[src/rtl/calc_pkg.sv]
// ---------------------------------------------------------------------------
// calc_pkg
// Shared definitions for the calc_* result-collection blocks.
//   - calc_acc_state_t : control states of calc_result_accum
//   - CALC_DATA_W      : width of the upstream thresholded-adder results
//   - default frame length and accumulator width
// ---------------------------------------------------------------------------
package calc_pkg;

    localparam int CALC_DATA_W        = 32;
    localparam int CALC_FRAME_LEN_DEF = 8;
    localparam int CALC_ACC_W_DEF     = 40;

    typedef enum logic [1:0] {
        IDLE  = 2'd0,
        ACCUM = 2'd1,
        HOLD  = 2'd2
    } calc_acc_state_t;

endpackage

[src/rtl/calc_result_accum_if.sv]
// ---------------------------------------------------------------------------
// calc_result_accum_if
// Bundles the block-level handshake, the upstream result stream and the
// frame-summary output of calc_result_accum.
//   Parameters: ACC_W (frame-sum width), CNT_W (hit-count width)
//   slave  modport : the collector block
//   master modport : whoever drives start/results and consumes the summary
// Optional signal max_out exists only when CALC_ACCUM_MAX_EN is defined.
// ---------------------------------------------------------------------------
interface calc_result_accum_if
    import calc_pkg::*;
#(
    parameter int ACC_W = CALC_ACC_W_DEF,
    parameter int CNT_W = 4
);

    logic                   ap_start;
    logic                   ap_ready;
    logic                   ap_idle;
    logic                   ap_done;
    logic [CALC_DATA_W-1:0] res_data;
    logic                   res_valid;
    logic                   res_ready;
    logic [ACC_W-1:0]       sum_out;
    logic [CNT_W-1:0]       hit_count;
    logic                   out_valid;
    logic                   out_ready;
`ifdef CALC_ACCUM_MAX_EN
    logic [CALC_DATA_W-1:0] max_out;
`endif

    modport slave (
`ifdef CALC_ACCUM_MAX_EN
        output max_out,
`endif
        input  ap_start,
        output ap_ready,
        output ap_idle,
        output ap_done,
        input  res_data,
        input  res_valid,
        output res_ready,
        output sum_out,
        output hit_count,
        output out_valid,
        input  out_ready
    );

    modport master (
`ifdef CALC_ACCUM_MAX_EN
        input  max_out,
`endif
        output ap_start,
        input  ap_ready,
        input  ap_idle,
        input  ap_done,
        output res_data,
        output res_valid,
        input  res_ready,
        input  sum_out,
        input  hit_count,
        input  out_valid,
        output out_ready
    );

endinterface

[src/rtl/calc_sat_acc.sv]
// ---------------------------------------------------------------------------
// calc_sat_acc
// ACC_W-wide unsigned accumulator that saturates at 2^ACC_W-1.
//   clk, rst_n : clock, asynchronous active-low reset
//   clr        : load zero (takes priority over en)
//   en         : add din (zero-extended) into the accumulator
//   din        : 32-bit unsigned addend
//   sum_next   : saturated value acc + din, i.e. what the accumulator holds
//                after an enabled cycle
// ---------------------------------------------------------------------------
module calc_sat_acc
    import calc_pkg::*;
#(
    parameter int ACC_W = CALC_ACC_W_DEF
) (
    input  logic                   clk,
    input  logic                   rst_n,
    input  logic                   clr,
    input  logic                   en,
    input  logic [CALC_DATA_W-1:0] din,
    output logic [ACC_W-1:0]       sum_next
);

    logic [ACC_W-1:0] acc_q;
    logic [ACC_W-1:0] acc_d;

    // One extra bit catches the carry; a carry clamps to all-ones. Since
    // addends are never negative, a saturated value stays saturated.
    function automatic logic [ACC_W-1:0] sat_add(
        input logic [ACC_W-1:0]       a,
        input logic [CALC_DATA_W-1:0] b
    );
        logic [ACC_W:0] s;
        s = {1'b0, a} + {{(ACC_W + 1 - CALC_DATA_W){1'b0}}, b};
        return s[ACC_W] ? {ACC_W{1'b1}} : s[ACC_W-1:0];
    endfunction

    assign sum_next = sat_add(acc_q, din);

    always_comb begin
        acc_d = acc_q;
        if (clr) begin
            acc_d = '0;
        end else if (en) begin
            acc_d = sum_next;
        end
    end

    always_ff @(posedge clk or negedge rst_n) begin
        if (!rst_n) begin
            acc_q <= '0;
        end else begin
            acc_q <= acc_d;
        end
    end

endmodule

[src/rtl/calc_result_accum.sv]
// ---------------------------------------------------------------------------
// calc_result_accum
// Collects FRAME_LEN results from the thresholded-adder stage, producing a
// saturated frame sum and a count of nonzero results, then holds the summary
// until downstream takes it.
//   ap_clk   : clock (rising edge)
//   ap_rst_n : asynchronous active-low reset
//   bus      : calc_result_accum_if.slave
//                ap_start/ap_ready/ap_idle/ap_done  block handshake
//                res_data/res_valid/res_ready       input result stream
//                sum_out/hit_count/out_valid/out_ready  frame summary
// Optional feature macro: CALC_ACCUM_MAX_EN adds the per-frame maximum on
// bus.max_out.
// ---------------------------------------------------------------------------
module calc_result_accum
    import calc_pkg::*;
#(
    parameter int FRAME_LEN = CALC_FRAME_LEN_DEF,
    parameter int ACC_W     = CALC_ACC_W_DEF,
    parameter int CNT_W     = $clog2(FRAME_LEN + 1)
) (
    input  logic                  ap_clk,
    input  logic                  ap_rst_n,
    calc_result_accum_if.slave    bus
);

    localparam logic [CNT_W-1:0] LAST_IDX = CNT_W'(FRAME_LEN - 1);

    calc_acc_state_t  state_q, state_d;
    logic [CNT_W-1:0] cnt_q, cnt_d;
    logic [CNT_W-1:0] hits_q, hits_d;
    logic [ACC_W-1:0] sum_out_q, sum_out_d;
    logic [CNT_W-1:0] hit_count_q, hit_count_d;
    logic             ap_ready_q, ap_ready_d;
    logic             ap_done_q, ap_done_d;

    logic             acc_clr;
    logic             acc_en;
    logic [ACC_W-1:0] acc_sum_next;
    logic [CNT_W-1:0] hits_next;
    logic             beat;

`ifdef CALC_ACCUM_MAX_EN
    logic [CALC_DATA_W-1:0] max_q, max_d;
    logic [CALC_DATA_W-1:0] max_out_q, max_out_d;
    logic [CALC_DATA_W-1:0] max_next;

    assign max_next = (bus.res_data > max_q) ? bus.res_data : max_q;
`endif

    calc_sat_acc #(
        .ACC_W (ACC_W)
    ) u_sat_acc (
        .clk      (ap_clk),
        .rst_n    (ap_rst_n),
        .clr      (acc_clr),
        .en       (acc_en),
        .din      (bus.res_data),
        .sum_next (acc_sum_next)
    );

    // res_ready is a pure state decode, so a beat needs only res_valid here.
    assign beat      = (state_q == ACCUM) && bus.res_valid;
    assign hits_next = hits_q + CNT_W'(bus.res_data != '0);

    always_comb begin
        state_d     = state_q;
        cnt_d       = cnt_q;
        hits_d      = hits_q;
        sum_out_d   = sum_out_q;
        hit_count_d = hit_count_q;
        ap_ready_d  = 1'b0;
        ap_done_d   = 1'b0;
        acc_clr     = 1'b0;
        acc_en      = 1'b0;
`ifdef CALC_ACCUM_MAX_EN
        max_d       = max_q;
        max_out_d   = max_out_q;
`endif

        case (state_q)
            IDLE: begin
                if (bus.ap_start) begin
                    ap_ready_d = 1'b1;
                    acc_clr    = 1'b1;
                    cnt_d      = '0;
                    hits_d     = '0;
`ifdef CALC_ACCUM_MAX_EN
                    max_d      = '0;
`endif
                    state_d    = ACCUM;
                end
            end

            ACCUM: begin
                if (beat) begin
                    acc_en = 1'b1;
                    hits_d = hits_next;
                    cnt_d  = cnt_q + CNT_W'(1);
`ifdef CALC_ACCUM_MAX_EN
                    max_d  = max_next;
`endif
                    // Summary is taken from the post-beat values so the
                    // final result lands in the same edge as the last beat.
                    if (cnt_q == LAST_IDX) begin
                        sum_out_d   = acc_sum_next;
                        hit_count_d = hits_next;
`ifdef CALC_ACCUM_MAX_EN
                        max_out_d   = max_next;
`endif
                        state_d     = HOLD;
                    end
                end
            end

            HOLD: begin
                if (bus.out_ready) begin
                    ap_done_d = 1'b1;
                    if (bus.ap_start) begin
                        ap_ready_d = 1'b1;
                        acc_clr    = 1'b1;
                        cnt_d      = '0;
                        hits_d     = '0;
`ifdef CALC_ACCUM_MAX_EN
                        max_d      = '0;
`endif
                        state_d    = ACCUM;
                    end else begin
                        state_d = IDLE;
                    end
                end
            end

            default: begin
                state_d = IDLE;
            end
        endcase
    end

    always_ff @(posedge ap_clk or negedge ap_rst_n) begin
        if (!ap_rst_n) begin
            state_q     <= IDLE;
            cnt_q       <= '0;
            hits_q      <= '0;
            sum_out_q   <= '0;
            hit_count_q <= '0;
            ap_ready_q  <= 1'b0;
            ap_done_q   <= 1'b0;
`ifdef CALC_ACCUM_MAX_EN
            max_q       <= '0;
            max_out_q   <= '0;
`endif
        end else begin
            state_q     <= state_d;
            cnt_q       <= cnt_d;
            hits_q      <= hits_d;
            sum_out_q   <= sum_out_d;
            hit_count_q <= hit_count_d;
            ap_ready_q  <= ap_ready_d;
            ap_done_q   <= ap_done_d;
`ifdef CALC_ACCUM_MAX_EN
            max_q       <= max_d;
            max_out_q   <= max_out_d;
`endif
        end
    end

    assign bus.ap_ready  = ap_ready_q;
    assign bus.ap_done   = ap_done_q;
    assign bus.ap_idle   = (state_q == IDLE);
    assign bus.res_ready = (state_q == ACCUM);
    assign bus.out_valid = (state_q == HOLD);
    assign bus.sum_out   = sum_out_q;
    assign bus.hit_count = hit_count_q;
`ifdef CALC_ACCUM_MAX_EN
    assign bus.max_out   = max_out_q;
`endif

endmodule
[src/flat_wrapper.sv]
// flat-port wrapper written by rule: the top's interface ports become plain ports
module calc_result_accum_flat import calc_pkg::*;
#(
    parameter int FRAME_LEN = CALC_FRAME_LEN_DEF,
    parameter int ACC_W     = CALC_ACC_W_DEF,
    parameter int CNT_W     = $clog2(FRAME_LEN + 1)
)
  (ap_clk, ap_rst_n, bus_ap_start, bus_ap_ready, bus_ap_idle, bus_ap_done, bus_res_data, bus_res_valid, bus_res_ready, bus_sum_out, bus_hit_count, bus_out_valid, bus_out_ready);
  calc_result_accum_if #(.ACC_W(ACC_W), .CNT_W(CNT_W)) bus_i ();
  input  logic ap_clk;
  input  logic ap_rst_n;
  input wire logic [$bits(bus_i.ap_start)-1:0] bus_ap_start;
  output wire logic [$bits(bus_i.ap_ready)-1:0] bus_ap_ready;
  output wire logic [$bits(bus_i.ap_idle)-1:0] bus_ap_idle;
  output wire logic [$bits(bus_i.ap_done)-1:0] bus_ap_done;
  input wire logic [$bits(bus_i.res_data)-1:0] bus_res_data;
  input wire logic [$bits(bus_i.res_valid)-1:0] bus_res_valid;
  output wire logic [$bits(bus_i.res_ready)-1:0] bus_res_ready;
  output wire logic [$bits(bus_i.sum_out)-1:0] bus_sum_out;
  output wire logic [$bits(bus_i.hit_count)-1:0] bus_hit_count;
  output wire logic [$bits(bus_i.out_valid)-1:0] bus_out_valid;
  input wire logic [$bits(bus_i.out_ready)-1:0] bus_out_ready;
  assign bus_i.ap_start = bus_ap_start;
  assign bus_ap_ready = bus_i.ap_ready;
  assign bus_ap_idle = bus_i.ap_idle;
  assign bus_ap_done = bus_i.ap_done;
  assign bus_i.res_data = bus_res_data;
  assign bus_i.res_valid = bus_res_valid;
  assign bus_res_ready = bus_i.res_ready;
  assign bus_sum_out = bus_i.sum_out;
  assign bus_hit_count = bus_i.hit_count;
  assign bus_out_valid = bus_i.out_valid;
  assign bus_i.out_ready = bus_out_ready;
  calc_result_accum #(.FRAME_LEN(FRAME_LEN), .ACC_W(ACC_W), .CNT_W(CNT_W)) u_core (.ap_clk(ap_clk), .ap_rst_n(ap_rst_n), .bus(bus_i));
endmodule
[config.mk]
export PLATFORM = ihp-sg13g2
export DESIGN_NAME = calc_result_accum_flat
export DESIGN_NICKNAME = d
export VERILOG_FILES = /design/src/rtl/calc_pkg.sv /design/src/rtl/calc_result_accum_if.sv /design/src/rtl/calc_sat_acc.sv /design/src/rtl/calc_result_accum.sv /design/src/flat_wrapper.sv
export SDC_FILE = /design/constraint.sdc
export NUM_CORES = 1
export LEC_CHECK = 0
export BUFFER_PORTS_ARGS = -buffer_cell sg13g2_buf_2
export CORE_UTILIZATION = 50
export CTS_CLUSTER_DIAMETER = 60
export DETAILED_ROUTE_END_ITERATION = 8
export GPL_TIMING_DRIVEN = 0
export PLACE_DENSITY = 0.73
export SLEW_MARGIN = 20
export SYNTH_ARGS = -nofsm -noshare
export SYNTH_HDL_FRONTEND = slang
export SYNTH_SLANG_ARGS = --single-unit
[constraint.sdc]
create_clock -name ap_clk -period 2.41 [get_ports ap_clk]
set_clock_uncertainty 0.2 [all_clocks]
set_input_delay 0.3615 -clock ap_clk [delete_from_list [all_inputs] [get_ports ap_clk]]
set_output_delay 0.3615 -clock ap_clk [all_outputs]
set_load 0.005 [all_outputs]
== Word-level counts from Yosys, hierarchy flattened ==
Cells that the tools add are included.
Cells by class
  magnitude comparators: 0
  equality and inequality tests: 7
  multiply operators: 0
  divide/modulo/power cells: 0
  mux-type cells: 24
  shift operators: 0
  reductions and logical operators: 8
  add/subtract/negate cells: 3
  bitwise operators: 0
Operators by type and width (count)
  40-bit two-way mux: 3
  40-bit by 32-bit adder with 41-bit output: 1
  32-bit nonzero test: 1
  4-bit two-way mux: 6
  4-bit one-hot mux with 3 select lines: 2
  2-bit two-way mux: 4
  1-bit two-way mux: 7
  2-bit by 1-bit inequality test with 1-bit output, second input constant: 3
  2-bit one-hot mux with 3 select lines: 1
  3-bit AND reduction: 2
  4-bit by 1-bit adder with 4-bit output: 1
  4-bit by 1-bit adder with 4-bit output, second input constant: 1
  4-bit by 3-bit == test with 1-bit output, second input constant: 1
  4-bit AND reduction: 1
  3-bit nonzero test: 1
  2-bit by 1-bit == test with 1-bit output, second input constant: 1
  2-bit == test, second input constant: 1
  2-bit zero test: 1
  2-bit inequality test, second input constant: 1
  1-bit one-hot mux with 2 select lines: 1
  2-bit nonzero test: 1
  1-bit logical AND: 1
Storage, ports and cells
  memories: 0
  memory bits (read-only): 0
  logic and storage cells: 50
  RAM bits: 0
  bits in latches: 0
  register bits: 96

== Logic depth before layout (Yosys ltp) ==
Gate-level depths: netlist of run 1.
  depth in word-level cells: 6
  gate-level depth with buffers: 16
  mapped depth without buffers: 11

== Modules after synthesis ==
From an unflattened synthesis of run 1, not the netlist that was laid out.
Unflattened totals
  cells, all modules: 794
  area total of the unflattened synthesis: 12232.4 µm²
Modules (own cells, without submodules)
  calc_sat_acc: seq. area each 1959.6 µm², cells each 619, instances 1, area each 7734.6 µm²
  calc_result_accum: seq. area each 2743.4 µm², cells each 175, instances 1, area each 4497.9 µm²

== Worst setup path before layout of run 1 ==
Ideal clock, no wire load.
  path type: input to register
  from: input port bus_res_data[16]
  to: register u_core.u_sat_acc.acc_q[29]
  path buffers: 4
  stages: 15
  required time: 2075 ps
  arrival time: 1864 ps
  path slack: 211 ps
  cells stage by stage: buf_8 -> xor2_1 -> and4_1 -> buf_2 -> and2_1 -> or3_2 -> buf_8 -> a221oi_1 -> nor3_1 -> a21o_1 -> buf_2 -> o21ai_1 -> a21oi_2 -> and4_1 -> nor4_2
Between the ends
  word-level cells in the longest chain between the ends: 4
RTL lines
  start: declaration: RTL line flat_wrapper.sv:16  | input wire logic [$bits(bus_i.res_data)-1:0] bus_res_data;
  40-bit by 32-bit adder with 41-bit output: RTL line calc_sat_acc.sv:34  | s = {1'b0, a} + {{(ACC_W + 1 - CALC_DATA_W){1'b0}}, b};
  40-bit two-way mux: RTL line calc_sat_acc.sv:35  | return s[ACC_W] ? {ACC_W{1'b1}} : s[ACC_W-1:0];
  40-bit two-way mux: RTL line calc_sat_acc.sv:44  | end else if (en) begin
  40-bit two-way mux: RTL line calc_sat_acc.sv:42  | if (clr) begin
  end signal: assignment: RTL line calc_sat_acc.sv:51  | acc_q <= '0;
  end signal: assignment: RTL line calc_sat_acc.sv:53  | acc_q <= acc_d;
  end: declaration: RTL line calc_sat_acc.sv:24  | logic [ACC_W-1:0] acc_q;
No other way between the ends. The select of a mux whose other input is x is not followed.
A chain may end at the register's enable or synchronous reset.

== Worst setup path in the final report of run 1 ==
  from: register u_core.u_sat_acc.acc_q[24]
  to: register u_core.u_sat_acc.acc_q[15]
Between the ends
  word-level cells in the longest chain between the ends: 4
RTL lines (RTL line)
  40-bit by 32-bit adder with 41-bit output: calc_sat_acc.sv:34
  40-bit two-way mux: calc_sat_acc.sv:35
  40-bit two-way mux: calc_sat_acc.sv:44
  40-bit two-way mux: calc_sat_acc.sv:42
No other way between the ends. The select of a mux whose other input is x is not followed.

==> run metrics, run 1 <==
final sum of negative setup slack 0 ns; worst-path fanout max 8; Post-Syn Area per Cell about 14 sq um; total overflow reported by the global router 0; Detailed Routing Iterations Pass 1 5; max-fanout violation count 1; actual transition at the worst max-transition pin about 0.36 ns; final worst path period share 96.2%; Ant. Diodes 0; CP delay by family, top simple AND/OR/NAND/NOR gates; Mapped Cells 870; share of total power consumed by net switching 32.1%; num tapcells 0; capture point of the worst reg-to-reg path u_core.u_sat_acc.acc_q[15]; setup repair after global routing missed its margin true; sequential group share of total power 38.9%; maximum resistive drop on vdd 0.00986 V; crit-path most repeated cell sg13g2_buf_4; ports placed on the boundary 86; violated checks max-fanout violations; cell count of the worst reg-to-reg path 16; via count normalized by instance count 6.64; CP bufs+invs 6; result of the run finished with violations; number of H-tree levels 4; power density of the placed cells 566 mW/mm^2; critical path class register to register; Post-Place Worst Slack -0.755 ns; Post-layout nets 1075; Critical Path Max Stage Delay roughly 0.23 ns; post-place instance area 0.0135 sq mm; via count 6884; final standard cell area without fillers 0.0150 sq mm; worst skew pair latency around 0.3 ns; leakage power 692 nW; die outline area around 0.037 sq mm; Routed Wire Length between 30000 and 40000 microns; main flop type after synthesis sg13g2_dfrbpq_1; Port Buf Inserts 61; hold path startpoint u_core.bus.sum_out[29]; post-route ant nets 0; DRC errors left 0; clock network fraction of total power 17.4%; final HPWL from detailed placement 23000 microns; endpoint of the worst hold path u_core.bus.sum_out[29]; area growth from synthesis to final layout 19.0%; Placeable Area roughly 0.024 sq mm; Wirelength per Cell 29.4 microns; Startpoint Class register; data arrival time of the critical path 2.27 ns; Final Total Pwr 0.00847 W; overall die width roughly 190 microns; number of fill cells in the layout 1306; initial antenna violation count 0; Distinct cells, synth 35; register area share after synthesis 37.4%; root buf cell sg13g2_buf_8; Final setup viols 0; post-route setup slack 0.0918 ns; global-route wire length before repair around 45000 microns; required time of the critical path 2.36 ns; combinational group share of total power a little over two fifths; Synth Net Count 907; stages on the worst setup path 16; Clock Sink Count 96; Cells on Worst Hold Path 2; Final Hold Slack 0.0947 ns; highest attainable clock frequency 431 MHz; area taken by flip-flops and latches between 0.004 and 0.005 sq mm; multi-input gate area in the final layout ~0.0067 sq mm; worst-path cell with the longest stage delay sg13g2_or4_1; count of pins over their slew limit 0; HP Class register to register; startpoint of the worst-slack reg-to-reg timing path u_core.u_sat_acc.acc_q[24]; fraction of final layout cells with drive strength greater than 1 between 15 and 20%; shortest period the worst path allows 2.32 ns; YS warnings 1; Row Count 41; worst relative slew slack 85.6%; cell internal power dissipation 0.00575 W; overall fraction of global-route tracks in use about a tenth; kind of capture point of the worst setup path register; count of endpoints failing hold in the final timing report 0; maximum buffer depth of the clock tree 2; initial standard-cell utilization of the core 51.4%; vias in the first global route 6497; number of buffers created by CTS 17; die extent in y 194 microns; Synth Register Bits 96; synthesized cell area 0.0126 sq mm; gp weighted congestion 0.509; clock-pin transition on the worst setup and hold timing paths 0.03 ns; CTS tree built; register-to-register setup slack about 0.09 ns; sequence of cells on the critical path buf_4 > buf_4 > o21ai_1 > a221oi_1 > nand3b_1 > buf_4 > nor4_2 > or4_1 > nor4_2 > or4_1 > and2_1 > buf_8 > buf_2 > buf_1 > o21ai_1 > a221oi_1; largest net degree at the start of global routing 17; iteration-0 DRC count of the detailed router 569; Psw around 0.0027 W; number of max-capacitance violations reported 0
state kept, by name, summed over array words and instances (netlist names):
register	count
u_core.hits_q	4
u_core.bus.sum_out	40
u_core.state_q	2
u_core.bus.ap_ready	1
u_core.bus.hit_count	4
u_core.cnt_q	4
u_core.bus.ap_done	1
u_core.u_sat_acc.acc_q	40
power groups by stage:
stage / clock network [W] / registers [W] / logic, W
6_report: 0.00148 / 0.00330 / 0.00369
5_1_grt: 0.00155 / 0.00335 / 0.00406
4_1_cts: 0.00149 / 0.00329 / 0.00351
3_5_place_dp: 0 / 0.00331 / 0.00344
3_3_place_gp: 0 / 0.00330 / 0.00332
2_1_floorplan: 0 / 0.00328 / 0.00250
worst reg2reg max path: cells and delay by family, from the launching register on:
kind	cells	stage delay (ns)
buffers and inverters	6	0.55
DFF	1	0.17
AOI/OAI and AO/OA	4	0.44
and+or+nand+nor	6	0.80
stage by stage:
| stage | std cells | utilization [%] |
|---|---|---|
| 2_1_floorplan | 870 | - |
| 3_3_place_gp | 931 | 53.6 |
| 4_1_cts | 1012 | 58.8 |
| 3_5_place_dp | 985 | 55.2 |
| 5_1_grt | 1036 | 61.1 |
| 6_report | 1036 | 61.1 |
worst max path at each step:
stage	slack, ns	from	to
4_1_cts	0.0007	u_core.u_sat_acc.acc_q[22]	u_core.u_sat_acc.acc_q[7]
3_3_place_gp	-0.27	bus_res_data[26]	u_core.u_sat_acc.acc_q[7]
6_report	0.09	u_core.u_sat_acc.acc_q[24]	u_core.u_sat_acc.acc_q[15]
2_1_floorplan	0.21	bus_res_data[16]	u_core.u_sat_acc.acc_q[29]
3_5_place_dp	-0.76	bus_res_data[24]	u_core.u_sat_acc.acc_q[11]
5_1_grt	-0.16	u_core.u_sat_acc.acc_q[1]	u_core.u_sat_acc.acc_q[35]
cell type report:
type	instances	area share, %
plain buffers	91	7.09
clock buffers	17	5.01
multi-input cells	627	44.6
repair buffers	150	9.82
inverters	55	2.00
flip-flops and latches	96	31.5
synthesized netlist by cell type (4+ instances only):
| cell | count | area share (%) |
|---|---|---|
| sg13g2_xor2_1 | 34 | 3.9 |
| sg13g2_and2_1 | 27 | 1.9 |
| sg13g2_inv_1 | 55 | 2.4 |
| sg13g2_nor2_2 | 4 | 0.35 |
| sg13g2_o21ai_1 | 75 | 5.4 |
| sg13g2_buf_8 | 9 | 1.7 |
| sg13g2_a21o_1 | 31 | 3.1 |
| sg13g2_or2_1 | 13 | 0.94 |
| sg13g2_nand3_1 | 25 | 1.8 |
| sg13g2_xnor2_1 | 50 | 5.8 |
| sg13g2_buf_4 | 17 | 2.0 |
| sg13g2_a221oi_1 | 29 | 3.3 |
| sg13g2_and4_1 | 4 | 0.46 |
| sg13g2_buf_1 | 40 | 2.3 |
| sg13g2_nand3b_1 | 5 | 0.51 |
| sg13g2_nor4_2 | 6 | 1.0 |
| sg13g2_nor2b_1 | 6 | 0.43 |
| sg13g2_and3_1 | 7 | 0.71 |
| sg13g2_nand4_1 | 4 | 0.35 |
| sg13g2_nand2b_1 | 15 | 1.1 |
| sg13g2_a22oi_1 | 23 | 2.0 |
| sg13g2_mux2_1 | 9 | 1.3 |
| sg13g2_or3_1 | 5 | 0.51 |
| sg13g2_nor4_1 | 14 | 1.2 |
| sg13g2_dfrbpq_1 | 96 | 37 |
| sg13g2_nor2_1 | 70 | 4.0 |
| sg13g2_buf_2 | 26 | 1.9 |
| sg13g2_nand2_1 | 48 | 2.8 |
| sg13g2_nor3_1 | 37 | 2.7 |
| sg13g2_a21oi_1 | 76 | 5.5 |
placed cells by master (no fill, tap or decap), drive strengths merged, types with 5 or more instances in the layout:
master and count:
buf 257, dfrbpq 96, a21oi 79, o21ai 75
nor2 74, inv 55, xnor2 50, nand2 49
nor3 40, xor2 34, a21o 31, a221oi 29
and2 27, nand3 25, a22oi 23, nor4 20
nand2b 15, or2 13, mux2 9, and3 7
nor2b 6, or3 6, nand3b 5
cells by family (layout without fill, tap and decap cells):
logic type	count (synthesis)	after routing	synth area share [%]
mux	9	9	1.30
buf+inv	147	313	10.2
simple gates	297	297	21.6
flops	96	96	37.4
compound gates	237	237	19.7
xor+xnor	84	84	9.70
routing by layer:
layer | vias to the layer above | global-route usage (%) | wire [microns]
Metal1 | 3391 | - | -
Metal2 | 3199 | 25.6 | 14600
Metal3 | 292 | 17.6 | 13800
Metal4 | 2 | 0.249 | 2090
Metal5 | - | 0 | 16
timing repair:
item / in CTS / in global routing
setup buffers: 9 / 25
pin swaps: 8 / 28
setup endpoints to repair: 64 / 64
hold buffers: 1 / 0
endpoints found under the hold margin: 1 / 0
resized for setup: 19 / 47
No activity file was read; power rests on OpenSTA's default activity.
==> run 2, diff against run 1 <==
--- a/config.mk
+++ b/config.mk
@@ -11,6 +11,7 @@
 export DETAILED_ROUTE_END_ITERATION = 8
 export GPL_TIMING_DRIVEN = 0
 export PLACE_DENSITY = 0.73
+export SETUP_SLACK_MARGIN = 0.02
 export SLEW_MARGIN = 20
 export SYNTH_ARGS = -nofsm -noshare
 export SYNTH_HDL_FRONTEND = slang
==> constraint.sdc (replaced) <==
create_clock -name ap_clk -period 3 [get_ports ap_clk]
set_clock_uncertainty 0.2 [all_clocks]
set_input_delay 0.45 -clock ap_clk [delete_from_list [all_inputs] [get_ports ap_clk]]
set_output_delay 0.45 -clock ap_clk [all_outputs]
set_load 0.005 [all_outputs]
==> run metrics, run 2 (synthesis results as in run 1) <==
max-fanout violation count 1 (unchanged); via count normalized by instance count 6.61 (-0.56%); fraction of final layout cells with drive strength greater than 1 15.0% (-2.9 points); number of buffers created by CTS 17 (unchanged); Placeable Area 0.0245 sq mm (unchanged); Detailed Routing Iterations Pass 1 5 (unchanged); overall fraction of global-route tracks in use 10.6% (-0.068 points); kind of capture point of the worst setup path register; highest attainable clock frequency 360 MHz; total overflow reported by the global router 0 (unchanged); actual transition at the worst max-transition pin 0.388 ns (+0.0259 ns); Startpoint Class input pin; power density of the placed cells 464 mW/mm^2 (-18%); vias in the first global route 6471 (-0.40%); critical path class input pin to register; Wirelength per Cell 29.2 microns (-0.64%); register-to-register setup slack 0.23 ns (+0.14 ns); post-place instance area 0.0135 sq mm (unchanged); Setup crit start bus_res_data[24]; most common library cell in the layout ignoring fill and taps sg13g2_buf_1; Ant. Diodes 0 (unchanged); Post-Place Worst Slack -0.254 ns (+0.502 ns); post-route setup slack 0.224 ns (+0.132 ns); final HPWL from detailed placement 23000 microns (unchanged); shortest period the worst path allows 2.78 ns; final sum of negative setup slack 0 ns (unchanged); maximum resistive drop on vdd 0.00798 V (-19%); maximum buffer depth of the clock tree 2 (unchanged); violated checks max-fanout violations; ports placed on the boundary 86 (unchanged); via count 6667 (-3.2%); post-route ant nets 0 (unchanged); final worst path period share 92.5%; clock-pin transition on the worst setup and hold timing paths 0.03 ns (about the same); Clock Sink Count 96 (unchanged); count of pins over their slew limit 0 (unchanged); capture point of the worst reg-to-reg path u_core.u_sat_acc.acc_q[7]; number of H-tree levels 4 (unchanged); result of the run finished with violations; worst relative slew slack 84.5% (-1.0 points); worst setup path endpoint u_core.u_sat_acc.acc_q[14]; CTS tree built; startpoint of the worst-slack reg-to-reg timing path u_core.u_sat_acc.acc_q[22]; iteration-0 DRC count of the detailed router 475 (-17%); Routed Wire Length 29500 microns (-3.2%); die outline area 0.0375 sq mm (unchanged); initial standard-cell utilization of the core 51.4% (unchanged); final standard cell area without fillers 0.0143 sq mm (-4.3%); root buf cell sg13g2_buf_8; Post-layout nets 1048 (-2.5%); leakage power 717 nW (+3.6%); HP Class register to register; setup repair after global routing missed its margin false; DRC errors left 0 (unchanged); Final Total Pwr 0.00665 W (-21%); Row Count 41 (unchanged); worst-path fanout max 8 (unchanged); overall die width 194 microns (unchanged); count of endpoints failing hold in the final timing report 0 (unchanged); worst skew pair latency 0.30 ns (about the same); initial antenna violation count 0 (unchanged); required time of the critical path 2.97 ns (+0.61 ns); commonest cells after routing, fill and taps aside sg13g2_buf_1 (99), sg13g2_dfrbpq_1 (96), sg13g2_buf_2 (89), sg13g2_a21oi_1 (76), sg13g2_o21ai_1 (75); Port Buf Inserts 61 (unchanged); data arrival time of the critical path 2.74 ns (+0.47 ns); largest net degree at the start of global routing 17 (unchanged); Final setup viols 0 (unchanged); area growth from synthesis to final layout 14.0%; cell count of the worst reg-to-reg path 15 (-1); gp weighted congestion 0.509 (unchanged); die extent in y 194 microns (unchanged); number of max-capacitance violations reported 0 (unchanged); num tapcells 0 (unchanged); share of the core filled with cells 58.5% (-2.6 points); global-route wire length before repair 44700 microns (-0.50%)
-- run 2: worst min-delay path by stage --
stage,start,end,slack [ns],cells after the start
floorplan,u_core.cnt_q[2],u_core.cnt_q[2],0.07,1
global placement,u_core.bus.sum_out[33],u_core.bus.sum_out[33],0.08,2
detailed placement,u_core.bus.sum_out[27],u_core.bus.sum_out[27],0.09,2
CTS,bus_out_ready,u_core.bus.ap_done,0.08,2
global route,bus_out_ready,u_core.bus.ap_done,0.07,2
finish,u_core.bus.sum_out[27],u_core.bus.sum_out[27],0.09,2
-- run 2: power by group --
group          internal (W)  switching, W
logic               0.00126       0.00157
registers           0.00248      0.000168
clock network      0.000798      0.000386
-- run 2: worst max-delay path: stages --
cell and delay (ns):
sg13g2_buf_2 0.06, sg13g2_buf_4 0.08, sg13g2_buf_1 0.15, sg13g2_o21ai_1 0.13, sg13g2_a221oi_1 0.09, sg13g2_nand3b_1 0.17, sg13g2_nor4_1 0.14, sg13g2_or4_1 0.16
sg13g2_nor4_2 0.06, sg13g2_or4_1 0.26, sg13g2_nand2_1 0.06, sg13g2_buf_4 0.10, sg13g2_buf_1 0.19, sg13g2_nand2_2 0.18, sg13g2_buf_8 0.12, sg13g2_buf_2 0.14
sg13g2_o21ai_1 0.13, sg13g2_a21oi_1 0.08
-- run 2: cell type report --
type	instances	area [sq um]
Fill cell	1354	10100
Multi-Input combinational cell	627	6590
Sequential cell	96	4700
Timing Repair Buffer	122	1000
Buffer	92	985
Clock buffer	17	749
Inverter	55	299
-- run 2: repair_timing --
item,CTS,global route
hold buffers,0,0
setup endpoints to repair,0,27
endpoints found under the hold margin,0,0
setup buffers,0,7
resized for setup,0,3
-- run 2: per-stage QoR --
step / hold WS [ns] / instances
floorplan: 0.0722 / 870
CTS: 0.0753 / 1002
finish: 0.0948 / 1009
global route: 0.0723 / 1009
global placement: 0.0845 / 931
detailed placement: 0.0891 / 985
-- run 2: layer usage --
layer | global-route usage [%] | routed length, microns | share of wire, %
Metal2 | 25.5 | 14600 | 49
Metal3 | 17.5 | 13400 | 46
Metal4 | 0.249 | 1400 | 4.8
Metal5 | 0 | 78 | 0.26
==> run 3, diff against run 2 <==
--- a/config.mk
+++ b/config.mk
@@ -6,11 +6,11 @@
 export NUM_CORES = 1
 export LEC_CHECK = 0
 export BUFFER_PORTS_ARGS = -buffer_cell sg13g2_buf_2
-export CORE_UTILIZATION = 50
+export CORE_UTILIZATION = 55
 export CTS_CLUSTER_DIAMETER = 60
 export DETAILED_ROUTE_END_ITERATION = 8
 export GPL_TIMING_DRIVEN = 0
-export PLACE_DENSITY = 0.73
+export PLACE_DENSITY = 0.79
 export SETUP_SLACK_MARGIN = 0.02
 export SLEW_MARGIN = 20
 export SYNTH_ARGS = -nofsm -noshare
==> run metrics, run 3 (synthesis results as in run 1) <==
result of the run finished with violations; violated checks max-fanout violations; highest attainable clock frequency 357 MHz (-0.80%); Port Buf Inserts 61 (unchanged); worst-path fanout max 8 (unchanged); Ant. Diodes 0 (unchanged); Placeable Area 0.0222 sq mm (-9.2%); final standard cell area without fillers 0.0143 sq mm (about the same); commonest cells after routing, fill and taps aside sg13g2_buf_1 (97), sg13g2_dfrbpq_1 (96), sg13g2_buf_2 (90), sg13g2_a21oi_1 (76), sg13g2_o21ai_1 (75); Detailed Routing Iterations Pass 1 5 (unchanged); die extent in y 186 microns (-3.8%); gp weighted congestion 0.521 (+2.2%); power density of the placed cells 466 mW/mm^2 (+0.39%); shortest period the worst path allows 2.80 ns (+0.0224 ns); post-place instance area 0.0135 sq mm (unchanged); worst skew pair latency 0.30 ns (about the same); fraction of final layout cells with drive strength greater than 1 15.1% (+0.11 points); num tapcells 0 (unchanged); register-to-register setup slack 0.24 ns (about the same); vias in the first global route 6437 (-0.53%); via count normalized by instance count 6.67 (+0.91%); count of endpoints failing hold in the final timing report 0 (unchanged); Final setup viols 0 (unchanged); leakage power 583 nW (-19%); cts hold-fix bufs 0 (unchanged); via count 6721 (+0.81%); startpoint of the worst-slack reg-to-reg timing path u_core.u_sat_acc.acc_q[22]; Metal2 Routed Length 14500 microns (-0.23%); final worst path period share 93.3% (+0.75 points); die outline area 0.0347 sq mm (-7.5%); Row Count 39 (-4.9%); area growth from synthesis to final layout 13.9% (about the same); cell count of the worst reg-to-reg path 17 (+2); final HPWL from detailed placement 23200 microns (+0.76%); overall fraction of global-route tracks in use 11.6% (+0.99 points); post-route ant nets 0 (unchanged); multi-input gate area in the final layout 0.00659 sq mm (unchanged); data arrival time of the critical path 2.76 ns (+0.02 ns); Post-layout nets 1047 (-0.095%); overall die width 186 microns (-3.8%); kind of capture point of the worst setup path register; hold path startpoint u_core.bus.sum_out[14]; iteration-0 DRC count of the detailed router 530 (+12%); root buf cell sg13g2_buf_8; initial antenna violation count 0 (unchanged); total overflow reported by the global router 0 (unchanged); count of pins over their slew limit 0 (unchanged); number of buffers created by CTS 17 (unchanged); area taken by flip-flops and latches 0.00470 sq mm (unchanged); Wirelength per Cell 29.5 microns (+1.2%); actual transition at the worst max-transition pin 0.387 ns (-0.00131 ns); HP Class register to register; Clock Sink Count 96 (unchanged); max-fanout violation count 1 (unchanged); worst relative slew slack 84.6% (about the same); Startpoint Class input pin; maximum buffer depth of the clock tree 2 (unchanged); Routed Wire Length 29800 microns (+1.1%); DRC errors left 0 (unchanged); number of H-tree levels 4 (unchanged); number of fill cells in the layout 1154 (-15%); critical path class input pin to register; clock-pin transition on the worst setup and hold timing paths 0.03 ns (about the same); endpoint of the worst hold path u_core.bus.sum_out[14]; global-route wire length before repair 45100 microns (+0.92%); DR WL Metal4 2010 microns (+44%); number of max-capacitance violations reported 0 (unchanged); required time of the critical path 2.96 ns (about the same); initial standard-cell utilization of the core 56.6% (+5.2 points); Post-Place Worst Slack -0.306 ns (-0.0523 ns); setup repair after global routing missed its margin false; Final Hold Slack 0.0942 ns (-0.000506 ns); CTS tree built; most common library cell in the layout ignoring fill and taps sg13g2_buf_1; Cells on Worst Hold Path 2 (unchanged); Metal3 wire length 13200 microns (-1.5%); post-route setup slack 0.202 ns (-0.0224 ns); capture point of the worst reg-to-reg path u_core.u_sat_acc.acc_q[10]; largest net degree at the start of global routing 17 (unchanged); ports placed on the boundary 86 (unchanged); maximum resistive drop on vdd 0.0138 V (+73%)
-- run 3: stage by stage --
step           std cells  TNS, ns  util (%)  power, W
2_1_floorplan        870        0         -   0.00464
3_3_place_gp         931        0      59.1   0.00531
3_5_place_dp         985    -6.30      60.8   0.00543
4_1_cts             1002        0      64.2   0.00665
5_1_grt             1008        0      64.4   0.00704
6_report            1008        0      64.4   0.00667
-- run 3: where the power goes --
group	total, W	switching (W)	internal [W]
clock	0.00119	0.000392	0.000798
combinational	0.00284	0.00158	0.00126
sequential	0.00265	0.000169	0.00248
total	0.00667	0.00215	0.00453
-- run 3: layout make-up --
type / count / area share (%)
clock buffers: 17 / 5.23
repair buffers: 121 / 6.94
multi-input cells: 627 / 46.0
flip-flops and latches: 96 / 32.8
inverters: 55 / 2.09
plain buffers: 92 / 6.88
-- run 3: metal layers --
layer / part of all wire [%] / GRT usage [%]
Metal2: 49 / 28.9
Metal3: 44 / 18.2
Metal4: 6.8 / 0.336
Metal5: 0.091 / 0
-- run 3: worst max-delay path by stage --
stage	to	depth (start not counted)	slack [ns]	from
floorplan	u_core.u_sat_acc.acc_q[29]	15	0.71	bus_res_data[16]
global placement	u_core.u_sat_acc.acc_q[7]	12	0.27	bus_res_data[26]
detailed placement	u_core.u_sat_acc.acc_q[10]	17	-0.31	bus_res_data[24]
CTS	u_core.u_sat_acc.acc_q[10]	17	0.08	bus_res_data[24]
global route	u_core.bus.sum_out[15]	16	0.03	bus_res_data[29]
finish	u_core.u_sat_acc.acc_q[10]	17	0.20	bus_res_data[29]
-- run 3: critical path, stage by stage --
cell and delay [ns]:
sg13g2_buf_2 0.06, sg13g2_buf_1 0.19, sg13g2_xor2_1 0.21, sg13g2_nand2_1 0.09, sg13g2_nor2_1 0.12, sg13g2_nand3_1 0.19
sg13g2_or2_1 0.16, sg13g2_nor4_2 0.23, sg13g2_or4_1 0.20, sg13g2_nand2_1 0.07, sg13g2_buf_4 0.09, sg13g2_buf_1 0.16
sg13g2_nand2_2 0.12, sg13g2_buf_8 0.10, sg13g2_buf_2 0.14, sg13g2_o21ai_1 0.08, sg13g2_a21oi_1 0.09
-- run 3: what timing repair did --
item | in CTS | in global routing
setup buffers | 0 | 6
pin swaps | 0 | 3
setup endpoints to repair | 3 | 17
resized for setup | 1 | 3
